File: src/rtl/ctl_seq_pkg.sv
// Shared definitions for the control sequencer: state encoding and the
// channel-index width derivation.
package ctl_seq_pkg;

  localparam int STATE_W = 2;

  typedef enum logic [STATE_W-1:0] {
    IDLE = 2'd0,
    GO   = 2'd1,
    DONE = 2'd2
  } state_t;

  // Channel index width; a single channel still needs one bit.
  function automatic int ch_w(input int n);
    return (n > 1) ? $clog2(n) : 1;
  endfunction

endpackage

File: src/rtl/ctl_seq_cnt.sv
// Run-length down-counter: synchronous load, decrement that stops at zero,
// and a zero flag.
module ctl_seq_cnt #(
  parameter int CNT_W = 8
) (
  input  logic             clk,
  input  logic             rst_n,
  input  logic             load,
  input  logic [CNT_W-1:0] load_val,
  input  logic             dec,
  output logic             zero
);

  logic [CNT_W-1:0] cnt;

  always_ff @(posedge clk or negedge rst_n) begin
    if (!rst_n) begin
      cnt <= '0;
    end else if (load) begin
      cnt <= load_val;
    end else if (dec && (cnt != '0)) begin
      cnt <= cnt - CNT_W'(1);
    end
  end

  assign zero = (cnt == '0);

endmodule

File: src/rtl/ctl_seq.sv
// Parametrised control sequencer: strobes each channel in turn for len cycles,
// then reports completion as a pulse or an ack-released hold.
module ctl_seq
  import ctl_seq_pkg::*;
#(
  parameter  int N_CH      = 1,
  parameter  int CNT_W     = 8,
  parameter  int DONE_HOLD = 0,
  localparam int CH_W      = ch_w(N_CH)
) (
  input  logic             clk,
  input  logic             rst_n,
  input  logic             start,
  input  logic [CNT_W-1:0] len,
  input  logic             abort,
  input  logic             ack,
  output logic [N_CH-1:0]  ctl,
  output logic [CH_W-1:0]  ch,
  output logic             busy,
  output logic             done,
  output logic             err
);

  localparam logic [CH_W-1:0] CH_LAST = CH_W'(N_CH - 1);

  state_t           state, state_nx;
  logic [CNT_W-1:0] len_q;
  logic             cnt_load, cnt_dec, cnt_zero;
  logic [CNT_W-1:0] cnt_val;
  logic             ch_clr, ch_inc, err_clr, err_set, len_cap;

  ctl_seq_cnt #(.CNT_W(CNT_W)) u_cnt (
    .clk      (clk),
    .rst_n    (rst_n),
    .load     (cnt_load),
    .load_val (cnt_val),
    .dec      (cnt_dec),
    .zero     (cnt_zero)
  );

  always_ff @(posedge clk or negedge rst_n) begin
    if (!rst_n) begin
      state <= IDLE;
      len_q <= '0;
      ch    <= '0;
      err   <= 1'b0;
    end else begin
      state <= state_nx;
      if (len_cap) len_q <= len;
      if (ch_clr) ch <= '0;
      else if (ch_inc) ch <= ch + CH_W'(1);
      if (err_clr) err <= 1'b0;
      else if (err_set) err <= 1'b1;
    end
  end

  always_comb begin
    state_nx = state;
    cnt_load = 1'b0;
    cnt_val  = '0;
    cnt_dec  = 1'b0;
    ch_clr   = 1'b0;
    ch_inc   = 1'b0;
    err_clr  = 1'b0;
    err_set  = 1'b0;
    len_cap  = 1'b0;
    case (state)
      IDLE: begin
        if (start) begin
          len_cap = 1'b1;
          ch_clr  = 1'b1;
          err_clr = 1'b1;
          if (len != '0) begin
            cnt_load = 1'b1;
            cnt_val  = len - CNT_W'(1);
            state_nx = GO;
          end else begin
            state_nx = DONE;
          end
        end
      end
      GO: begin
        // abort outranks the count/channel advance in the same cycle
        if (abort) begin
          err_set  = 1'b1;
          state_nx = DONE;
        end else if (!cnt_zero) begin
          cnt_dec = 1'b1;
        end else if (ch < CH_LAST) begin
          ch_inc   = 1'b1;
          cnt_load = 1'b1;
          cnt_val  = len_q - CNT_W'(1);
        end else begin
          state_nx = DONE;
        end
      end
      DONE: begin
        if ((DONE_HOLD == 0) || ack) state_nx = IDLE;
      end
      default: state_nx = IDLE;
    endcase
  end

  always_comb begin
    ctl = '0;
    for (int unsigned i = 0; i < N_CH; i++) begin
      ctl[i] = (state == GO) && (ch == CH_W'(i));
    end
  end

  assign busy = (state == GO) || (state == DONE);
  assign done = (state == DONE);

endmodule

File: config.mk
export PLATFORM = ihp-sg13g2
export DESIGN_NAME = ctl_seq
export DESIGN_NICKNAME = d
export VERILOG_FILES = /design/src/rtl/ctl_seq_pkg.sv /design/src/rtl/ctl_seq_cnt.sv /design/src/rtl/ctl_seq.sv
export SDC_FILE = /design/constraint.sdc
export NUM_CORES = 1
export LEC_CHECK = 0
export BUFFER_PORTS_ARGS = -buffer_cell sg13g2_buf_1
export CELL_PAD_IN_SITES_DETAIL_PLACEMENT = 0
export CELL_PAD_IN_SITES_GLOBAL_PLACEMENT = 1
export CORE_AREA = 18 18 81 84
export DETAILED_ROUTE_END_ITERATION = 16
export DIE_AREA = 0 0 99 102
export GPL_ROUTABILITY_DRIVEN = 0
export MAX_ROUTING_LAYER = Metal4
export PLACE_DENSITY_LB_ADDON = 0.3
export REMOVE_ABC_BUFFERS = 1
export SYNTH_ARGS = -nofsm -noshare
export SYNTH_HDL_FRONTEND = slang
export SYNTH_SLANG_ARGS = --single-unit
File: constraint.sdc
create_clock -name clk -period 1.51 [get_ports clk]
set_clock_uncertainty 0.15 [all_clocks]
set_input_delay 0.2265 -clock clk [delete_from_list [all_inputs] [get_ports clk]]
set_output_delay 0.2265 -clock clk [all_outputs]
set_load 0.02 [all_outputs]
Word level (Yosys, flattened, before mapping). Index checks and enable logic that the tools add are counted.

Register bits: 12. Input port bits: 13. Output and inout bits: 5. Word-level logic and storage cells: 44.

Add/sub/neg operators: 2. Equal/unequal tests: 4. Muxes and demuxes: 23. Bitwise operators: 1. Reduce and logical (&&, ||, !) cells: 10.

Operators by type and width (count): 2-to-1 mux 8 bit (5); nonzero test 8 bit (2); subtractor 8 x 1 -> 8 bit, second input constant (2); 2-to-1 mux 1 bit (13); zero test 8 bit (1); 2-to-1 mux 2 bit (4); case mux 2 bit (2 select lines) (1); nonzero test 2 bit (2); != test 3 bit, second input constant (1); equality test 2 x 1 -> 1 bit, second input constant (1); equality test 2 bit, second input constant (1); logical AND 1 bit (2); zero test 2 bit (1); != test 2 bit, second input constant (1); AND reduction 2 bit (1); logical OR 1 bit (1); NOT 1 bit (1).

Depth between registers and ports, before layout. Gate-level depths: netlist of the first run.

Depth after elaboration: 7. Depth in mapped cells: 5. Mapped depth without buffers: 5.

Cells and area by module. From an unflattened synthesis of the first run, not the netlist that was laid out.

Cells, all modules: 99. Area total of the unflattened synthesis: 1415.1 sq um.

By module, submodules not included: ctl_seq_cnt (times used 1, cells each 52, area an instance 845.4 sq um, sequential area each 391.9 sq um); ctl_seq (times used 1, cells each 47, area an instance 569.7 sq um, sequential area each 147.0 sq um).

Worst setup path before layout of the first run. Ideal clock, no wire load.

Path kind: register to register. From: reg state[0]. To: reg u_cnt.cnt[5]. Setup time: 0.122 ns. Data arrival time: 1.016 ns. Required time: 1.238 ns. Slack: 0.222 ns. Cell stages (with the launch flop): 6. Path buffers: 0. Period minus slack after synthesis: 1.288 ns. Cell sequence: dfrbpq_1 -> nor2b_2 -> nand3b_1 -> nor3_2 -> mux2_1 -> mux2_1.

Longest elaborated chain between the ends: 4. Elaborated cells between the ends (all ways): 8. Those cells by class: eq/ne (1); mux (4); reduce/logical (3).

RTL lines: start: declaration (line ctl_seq.sv:26) `state_t state, state_nx;`; start signal: assignment (line ctl_seq.sv:48) `state <= state_nx;`; equality test 2 x 1 -> 1 bit (line ctl_seq.sv:67) `case (state)`; 2-to-1 mux 1 bit (line ctl_seq.sv:67); logical AND 1 bit (line ctl_seq_cnt.sv:21) `end else if (dec && (cnt != '0)) begin`; nonzero test 2 bit (no line); end signal: assignment (line ctl_seq_cnt.sv:20) `cnt <= load_val;`; end signal: assignment (line ctl_seq_cnt.sv:22) `cnt <= cnt - CNT_W'(1);`; end: declaration (line ctl_seq_cnt.sv:14) `logic [CNT_W-1:0] cnt;`.

Parallel ways exist; a longest one is shown, timed or not. A chain may end at the register's enable or synchronous reset.

Final worst setup path of the first run.
From: reg u_cnt.cnt[0]. To: reg u_cnt.cnt[5].

Longest elaborated chain between the ends: 6. Elaborated cells between the ends (all ways): 10. Those cells by class: add/sub (1); mux (5); reduce/logical (4).

RTL lines: parallel branches: the longest is 6 deep, another holds subtractor 8 x 1 -> 8 bit.

Parallel ways; which one is timed is not known. The select of a mux whose other input is x is not followed.

==> flow_summary.yaml, run 1 <==
worst_setup_path:
  crit_path_kind: "reg -> reg"
  reg2reg_setup_slack_ns: 0.17
  crit_arrival_ns: 1.24
  critPathMaxFanout: 6
  reg2reg_from: "u_cnt.cnt[0]"
  reg2regPathDepth: 5
  worst-endpoint-required_ns: 1.41
  timing.critical_path.to_type: "flip-flop"
  reg2reg_to: "u_cnt.cnt[5]"
  critical_path.startpoint_type: "flip-flop"
place:
  hpwl_mm: 1.97
  detailed_place.area_um2: 1430
  placement.io_buffers: 15
  placed_cells_incl_taps: 103
  place_ws_ns: 0.146
global_route:
  overflow: 0
  grt_pass1_wl_mm: 4.02
  pin_count_of_the_biggest_net_entering_global_routing: 9
  grt_usage_pct: 4.90
  number_of_antenna_violations_at_the_first_check_in_global_routing: 0
  grt_pass1_vias: 680
timing:
  drv_fanout: 0
  slew_viol_final: 0
  hold_ws_ns: 0.118
  final_min_period_over_clock_period_pct: 88.7
  timing.final.setup_violations: 0
  hold_violations: 0
  timing_worst_slew_pin_value_ns: 0.311
  worst_case_setup_margin_in_the_final_layout_ns: 0.170
  setup_tns_ns: 0
  timing.max_slew.rel_slack_pct: 87.6
  timing.fmax_mhz: 746
  unrepaired_setup_endpoints_after_global_routing: "no"
  finalCriticalPeriod_ns: 1.34
logic_synthesis:
  synthFlopType: "dfrbpq_1"
  synth.yosys.warnings: 1
  yosys-mux-area-fraction_pct: 4.18
  compound_cell_area_share_of_the_yosys_netlist_pct: 15.1
  synth_comb_area_leader: "simple AND/OR/NAND/NOR gates"
  ys_ff_latch: 11
  syn_inst: 85
  synth_simple_gate_area_share_pct: 32.8
  synthXorXnorAreaFrac_pct: 3.35
  netlist_area_um2: 1300
  postSynthAreaPerCell_um2: 15.3
  seq_area_frac_synth_pct: 41.4
  ys_types: 28
pwr:
  power_density_nw_per_um2: 670
  fin_total_pwr_mw: 0.981
  power.static_leakage_nw: 161
  irDropWorstVdd_mv: 3.83
final_layout:
  n_antenna_cell: 0
  synthToLayoutAreaGrowth_pct: 12.6
  final-instance-count-excl-fill: 107
  final_nets: 121
  area.sequential_um2: 539
  layout-drive-gt1-share_pct: 11.2
  final_cell_area_um2: 1460
  final_core_util_pct: 36.5
  multi_input_area_um2: 720
  nFillCells: 277
floorplan:
  starting_density_of_the_core_pct: 32.4
  design.core.area_um2: 4010
  top_level_port_count: 18
  tapcell.inserted: 0
  placementRows: 17
  die_x_um: 99
  floorplan.die.height_um: 102
  die-area_um2: 10100
cts:
  htree_levels: 1
  clk_root_buffer_cell: "buf_2"
  post_cts.resized_instances: 0
  clock_path_buffers: 2
  cts.clk_slew.worst_paths_ns: 0.07
  tritoncts: "done"
  cts_inserted_buffers: 3
  cts_hold_repair.buffers: 0
  cts_num_sinks: 11
  post-cts-setup-buffers: 0
  worst_skew_pair.late_latency_ns: 0.16
detailed_routing:
  wl_metal4_um: 5
  vias_per_cell: 5.78
  routed_len_inst_um: 21.9
  wirelength_mm: 2.34
  wl_metal2_mm: 1.38
  drt.antenna.violating_nets: 0
  drc_errors: 0
  1st_iter_drt_viols: 28
  metal3WireLength_um: 952
  num_vias: 618
  dr.pass1.iters: 4
status:
  run_status: "completed"
worst_hold_path:
  worstHoldEndpoint: "u_cnt.cnt[7]"
  timing.hold.worst.start: "len[7]"
  worstHoldPathCells: 3
  hold_path_class: "in -> reg"
run:
  timing.max_cap.violations: 0
## logic make-up (layout without fill, tap and decap cells)
family                    Yosys count  after routing
and+or+nand+nor                    40             40
xor gates and xnor gates            3              3
AOI/OAI and AO/OA                  21             21
muxes                               3              3
other                               1              1
buffers and inverters               6             28
DFF                                11             11
## cell type report
| type | instances | area share, % |
|---|---|---|
| multi-input combinational | 67 | 49.2 |
| sequential | 11 | 36.8 |
| timing repair buffer | 19 | 9.42 |
| clock buffer | 3 | 1.86 |
| inverter | 5 | 1.86 |
| tie | 1 | 0.496 |
| clock inverter | 1 | 0.372 |
## metal layers
layer	global-route usage [%]	part of all wire, %	up-vias
Metal1	-	-	356
Metal3	5.46	41	2
Metal2	9.07	59	260
Metal4	0	0.21	0
Metal5	-	0	-
## flip-flops by register name, indices dropped and copies added (netlist names)
signal     flops
state          2
err            1
u_cnt.cnt      8
## worst max-delay path by stage
| stage | end | from |
|---|---|---|
| floorplan | u_cnt.cnt[5] | state[0] |
| global placement | u_cnt.cnt[4] | len[4] |
| detailed placement | u_cnt.cnt[4] | len[4] |
| CTS | u_cnt.cnt[5] | u_cnt.cnt[0] |
| global route | u_cnt.cnt[1] | u_cnt.cnt[3] |
| finish | u_cnt.cnt[5] | u_cnt.cnt[0] |
## layout by cell type, fill, tap and decap left out, types with 2 or more instances in the layout
cell / instances
xnor2_1: 3
or3_1: 2
and2_1: 2
inv_1: 6
nand3_1: 2
dfrbpq_1: 11
nand2b_1: 2
buf_2: 3
a22oi_1: 3
a21oi_1: 10
o21ai_1: 8
mux2_1: 3
nand2_1: 3
buf_1: 19
nor3_2: 2
nor2b_1: 3
nor2_1: 3
nand3b_1: 2
nor3_1: 10
## report_power, final
group	internal (mW)	switching (mW)
combinational	0.121	0.139
sequential	0.548	0.0700
clock	0.0417	0.0603
total	0.711	0.269
## critical path, cell delays in order (launching register included)
cell	delay, ns
dfrbpq_1	0.22
nor3_1	0.17
nand3b_1	0.27
nor3_2	0.13
mux2_1	0.19
mux2_1	0.11
## synth_stat cells, types with 2 or more instances
cell,count,area (um^2)
a21oi_1,10,90.7
xnor2_1,3,43.5
nor3_1,10,90.7
and2_1,2,18.1
nand2_1,3,21.8
dfrbpq_1,11,539
nand3b_1,2,25.4
inv_1,5,27.2
nor2b_1,3,27.2
o21ai_1,8,72.6
or3_1,2,25.4
a22oi_1,3,32.5
nor2_1,3,21.8
nor3_2,2,32.7
nand3_1,2,18.1
mux2_1,3,54.4
nand2b_1,2,18.1
(Power assumes the default switching activity.)
==> run 2, diff against run 1 <==
CORE_AREA = 22 22 85 88   (was 18 18 81 84)
DIE_AREA = 0 0 107 110   (was 0 0 99 102)
RECOVER_POWER = 50   (was not set)
==> run 2 against run 1 <==
Net effect: register-to-register slack better by 0.05 ns; setup slack better by 0.047 ns; maximum frequency up 3.6%; final area up 1.1%; critical path depth unchanged; routed wire length up 6.5%; sequential share of layout area down 0.41 points; sequential power about the same; non-clock buffer count up 2; largest power group unchanged; highest routed layer unchanged.
==> flow_summary.yaml, run 2 (same netlist as run 1, synthesis figures left out) <==
timing:
  finalCriticalPeriod_ns: 1.29
  timing.max_slew.rel_slack_pct: 86.9
  slew_viol_final: 0
  drv_fanout: 0
  hold_violations: 0
  timing.final.setup_violations: 0
  timing_worst_slew_pin_value_ns: 0.328
  unrepaired_setup_endpoints_after_global_routing: "no"
  timing.fmax_mhz: 773
  setup_tns_ns: 0
  hold_ws_ns: 0.105
  final_min_period_over_clock_period_pct: 85.6
  worst_case_setup_margin_in_the_final_layout_ns: 0.217
detailed_routing:
  drt.antenna.violating_nets: 0
  wirelength_mm: 2.49
  routed_len_inst_um: 22.8
  drc_errors: 0
  num_vias: 650
  vias_per_cell: 5.96
  1st_iter_drt_viols: 27
  dr.pass1.iters: 4
pwr:
  irDropWorstVdd_mv: 5.95
  power_density_nw_per_um2: 670
  power.static_leakage_nw: 164
place:
  placement.io_buffers: 15
  placed_cells_incl_taps: 105
  place_ws_ns: 0.168
  hpwl_mm: 2.04
worst_setup_path:
  reg2reg_to: "u_cnt.cnt[5]"
  reg2regPathDepth: 5
  slowest_stage: "nand3b_1"
  worst-endpoint-required_ns: 1.43
  reg2reg_from: "u_cnt.cnt[0]"
  critPathMaxFanout: 5
  critical_path.startpoint_type: "flip-flop"
  timing.critical_path.to_type: "flip-flop"
  crit_arrival_ns: 1.21
  reg2reg_setup_slack_ns: 0.22
  critical-path-max-stage-delay_ns: 0.24
  path_cells: "nor3_1, nand3b_1, nor3_2, mux2_1, mux2_1"
  crit_path_kind: "reg -> reg"
  cp_common_cell: "mux2_1"
worst_hold_path:
  hold_path_class: "in -> reg"
  worstHoldEndpoint: "u_cnt.cnt[7]"
  worstHoldPathCells: 3
  timing.hold.worst.start: "len[7]"
cts:
  cts_hold_repair.buffers: 0
  htree_levels: 1
  cts.clk_slew.worst_paths_ns: 0.07
  cts_inserted_buffers: 3
  worst_skew_pair.late_latency_ns: 0.17
  cts_num_sinks: 11
  clock_path_buffers: 2
  post_cts.resized_instances: 0
  post-cts-setup-buffers: 0
  tritoncts: "done"
  clk_root_buffer_cell: "buf_2"
floorplan:
  die_x_um: 107
  floorplan.die.height_um: 110
  placementRows: 17
  top_level_port_count: 18
  tapcell.inserted: 0
  design.core.area_um2: 4040
  die-area_um2: 11800
  starting_density_of_the_core_pct: 32.2
status:
  run_status: "completed"
final_layout:
  final-instance-count-excl-fill: 109
  n_antenna_cell: 0
  layout-drive-gt1-share_pct: 11.9
  final_nets: 123
  regs_by_ff_count: "u_cnt.cnt (8), state (2), err (1)"
  largest_register: "u_cnt.cnt"
  synthToLayoutAreaGrowth_pct: 13.8
  most_common_cell_after_layout_fill_and_taps_aside: "buf_1"
  largest_reg_flops: 8
  final_core_util_pct: 36.6
  layout.cells.most_common_list: "20 x buf_1, 11 x dfrbpq_1, 10 x nor3_1, 10 x a21oi_1, 8 x o21ai_1"
global_route:
  grt_pass1_vias: 684
  grt_pass1_wl_mm: 3.97
  grt_usage_pct: 4.33
  number_of_antenna_violations_at_the_first_check_in_global_routing: 0
  pin_count_of_the_biggest_net_entering_global_routing: 9
  overflow: 0
run:
  timing.max_cap.violations: 0
==> run 2: how the worst max path moves through the flow <==
stage          cells past startpoint         start  slack, ns            to
2_1_floorplan                      5      state[0]       0.22  u_cnt.cnt[5]
3_3_place_gp                       6        len[4]       0.20  u_cnt.cnt[0]
3_5_place_dp                       6        len[4]       0.17  u_cnt.cnt[0]
4_1_cts                            4      state[0]       0.20  u_cnt.cnt[1]
5_1_grt                            5  u_cnt.cnt[3]       0.09  u_cnt.cnt[0]
6_report                           5  u_cnt.cnt[0]       0.22  u_cnt.cnt[5]
==> run 2: area by class of cell <==
cell class	count	area, um^2
tie cells	1	7.26
fillers	274	2560
clock inverters	1	5.44
clock buffers	3	27.2
flip-flops and latches	11	539
repair buffers	21	154
multi-input cells	67	720
inverters	5	27.2
==> run 2: power breakdown <==
group / internal [mW] / switching [mW]
Combinational: 0.124 / 0.141
Sequential: 0.548 / 0.0716
Clock: 0.0418 / 0.0649
==> run 2: layer usage <==
layer,up-vias,track usage (%),routed length [um]
Metal3,4,5.10,1150
Metal5,-,-,0
Metal2,285,7.68,1330
Metal1,361,-,-
Metal4,0,0,8
==> run 2: stage by stage <==
step,total power [mW],cell area (um^2)
2_1_floorplan,0.800,1290
3_3_place_gp,0.889,1450
3_5_place_dp,0.897,1450
4_1_cts,0.999,1480
5_1_grt,1.05,1480
6_report,0.992,1480
==> run 2: critical path, delay by kind of cell, from the launching register on <==
family / cells / cell delay [ns]
flip-flops: 1 / 0.22
multiplexers: 2 / 0.30
AND/OR/NAND/NOR: 3 / 0.52
==> run 3, diff against run 2 <==
PLACE_DENSITY = 0.62   (was not set)
PLACE_DENSITY_LB_ADDON = not set   (was 0.3)
==> run 3 against run 2 <==
Net effect: routed wire length is 3.2% higher; first-iteration DRC count is 22% lower; final area is 0.49% lower.
==> flow_summary.yaml, run 3 (same netlist as run 1, synthesis figures left out) <==
final_layout:
  layout.cells.most_common_list: "19 x buf_1, 11 x dfrbpq_1, 10 x nor3_1, 10 x a21oi_1, 8 x o21ai_1"
  final_nets: 122
  nFillCells: 284
  final_cell_area_um2: 1470
  n_antenna_cell: 0
  area.sequential_um2: 539
  most_common_cell_after_layout_fill_and_taps_aside: "buf_1"
  largest_reg_flops: 8
  synthToLayoutAreaGrowth_pct: 13.2
  largest_register: "u_cnt.cnt"
  regs_by_ff_count: "u_cnt.cnt (8), state (2), err (1)"
  multi_input_area_um2: 720
  final-instance-count-excl-fill: 108
  layout-drive-gt1-share_pct: 12.0
detailed_routing:
  metal3WireLength_mm: 1.19
  1st_iter_drt_viols: 21
  drt.antenna.violating_nets: 0
  num_vias: 647
  wirelength_mm: 2.57
  vias_per_cell: 5.99
  wl_metal2_mm: 1.37
  wl_metal4_um: 8
  routed_len_inst_um: 23.8
  dr.pass1.iters: 4
  drc_errors: 0
floorplan:
  starting_density_of_the_core_pct: 32.2
  die_x_um: 107
  die-area_um2: 11800
  top_level_port_count: 18
  placementRows: 17
  design.core.area_um2: 4040
  floorplan.die.height_um: 110
  tapcell.inserted: 0
place:
  placed_cells_incl_taps: 104
  hpwl_mm: 2.12
  placement.io_buffers: 15
  detailed_place.area_um2: 1440
pwr:
  fraction_of_power_consumed_by_sequential_logic_pct: 62.3
  irDropWorstVdd_mv: 3.74
  power.static_leakage_nw: 160
  comb_power_share_pct: 27.0
  power_density_nw_per_um2: 673
  fin_total_pwr_mw: 0.992
  intPower_mw: 0.713
  clock_power_share_pct: 10.7
  power_spent_charging_and_discharging_nets_mw: 0.279
  power.switching_fraction_pct: 28.1
global_route:
  pin_count_of_the_biggest_net_entering_global_routing: 9
  number_of_antenna_violations_at_the_first_check_in_global_routing: 0
  grt_pass1_wl_mm: 4.02
  grt_pass1_vias: 702
  overflow: 0
  grt_usage_pct: 4.47
timing:
  setup_tns_ns: 0
  hold_violations: 0
  timing.fmax_mhz: 755
  unrepaired_setup_endpoints_after_global_routing: "no"
  timing_worst_slew_pin_value_ns: 0.308
  slew_viol_final: 0
  timing.final.setup_violations: 0
  timing.max_slew.rel_slack_pct: 87.7
  finalCriticalPeriod_ns: 1.32
  drv_fanout: 0
  final_min_period_over_clock_period_pct: 87.7
cts:
  post-cts-setup-buffers: 0
  clock_path_buffers: 2
  post_cts.resized_instances: 0
  cts_hold_repair.buffers: 0
  clk_root_buffer_cell: "buf_2"
  htree_levels: 1
  cts.clk_slew.worst_paths_ns: 0.07
  tritoncts: "done"
  cts_num_sinks: 11
  worst_skew_pair.late_latency_ns: 0.17
  cts_inserted_buffers: 3
worst_setup_path:
  worst-endpoint-required_ns: 1.42
  reg2regPathDepth: 6
  reg2reg_from: "u_cnt.cnt[0]"
  critPathMaxFanout: 6
  reg2reg_setup_slack_ns: 0.19
  timing.critical_path.to_type: "flip-flop"
  timing.critical_path.from: "u_cnt.cnt[0]"
  crit_path_kind: "reg -> reg"
  critical_path.startpoint_type: "flip-flop"
  reg2reg_to: "u_cnt.cnt[5]"
  crit_arrival_ns: 1.24
worst_hold_path:
  worstHoldPathCells: 3
  hold_path_class: "in -> reg"
  worstHoldEndpoint: "u_cnt.cnt[7]"
  timing.hold.worst.start: "len[7]"
status:
  run_status: "completed"
run:
  timing.max_cap.violations: 0
[run 3: final cells by class]
| type | count | area share (%) |
|---|---|---|
| inverters | 5 | 1.85 |
| repair buffers | 20 | 9.98 |
| multi-input cells | 67 | 48.9 |
| clock inverters | 1 | 0.369 |
| tie cells | 1 | 0.493 |
| clock buffers | 3 | 1.85 |
| flip-flops and latches | 11 | 36.6 |
[run 3: power by group through the flow]
stage	clock, mW	sequential (mW)	combinational, mW
after floorplan	0	0.621	0.179
after global placement	0	0.624	0.264
after detailed placement	0	0.627	0.269
after CTS	0.108	0.619	0.272
after global routing	0.118	0.630	0.300
final	0.106	0.618	0.268
[run 3: metal layers]
metal   vias to the layer above  track usage [%]  part of all wire [%]
Metal5                        -                -                     0
Metal2                      284             7.84                    54
Metal3                        2             5.32                    46
Metal1                      361                -                     -
Metal4                        0                0                  0.31
[run 3: worst max-delay path: stages, from the launching register on]
cell and delay [ns]:
dfrbpq_1 0.22, nor3_1 0.19, nand3b_1 0.12, buf_1 0.14, nor3_2 0.10, mux2_1 0.18, mux2_1 0.11
[run 3: metrics by stage]
stage / util (%) / setup WS, ns / hold WS, ns
after floorplan: - / 0.222 / 0.122
after global placement: 35.7 / 0.199 / 0.140
after detailed placement: 35.7 / 0.165 / 0.147
after CTS: 36.5 / 0.176 / 0.109
after global routing: 36.5 / 0.0640 / 0.0995
final: 36.5 / 0.185 / 0.105
[run 3: worst max path at each step]
stage	end	slack, ns	depth (start not counted)
3_5_place_dp	u_cnt.cnt[0]	0.16	6
3_3_place_gp	u_cnt.cnt[0]	0.20	6
5_1_grt	u_cnt.cnt[1]	0.06	5
4_1_cts	u_cnt.cnt[1]	0.18	5
6_report	u_cnt.cnt[5]	0.19	6
2_1_floorplan	u_cnt.cnt[5]	0.22	5
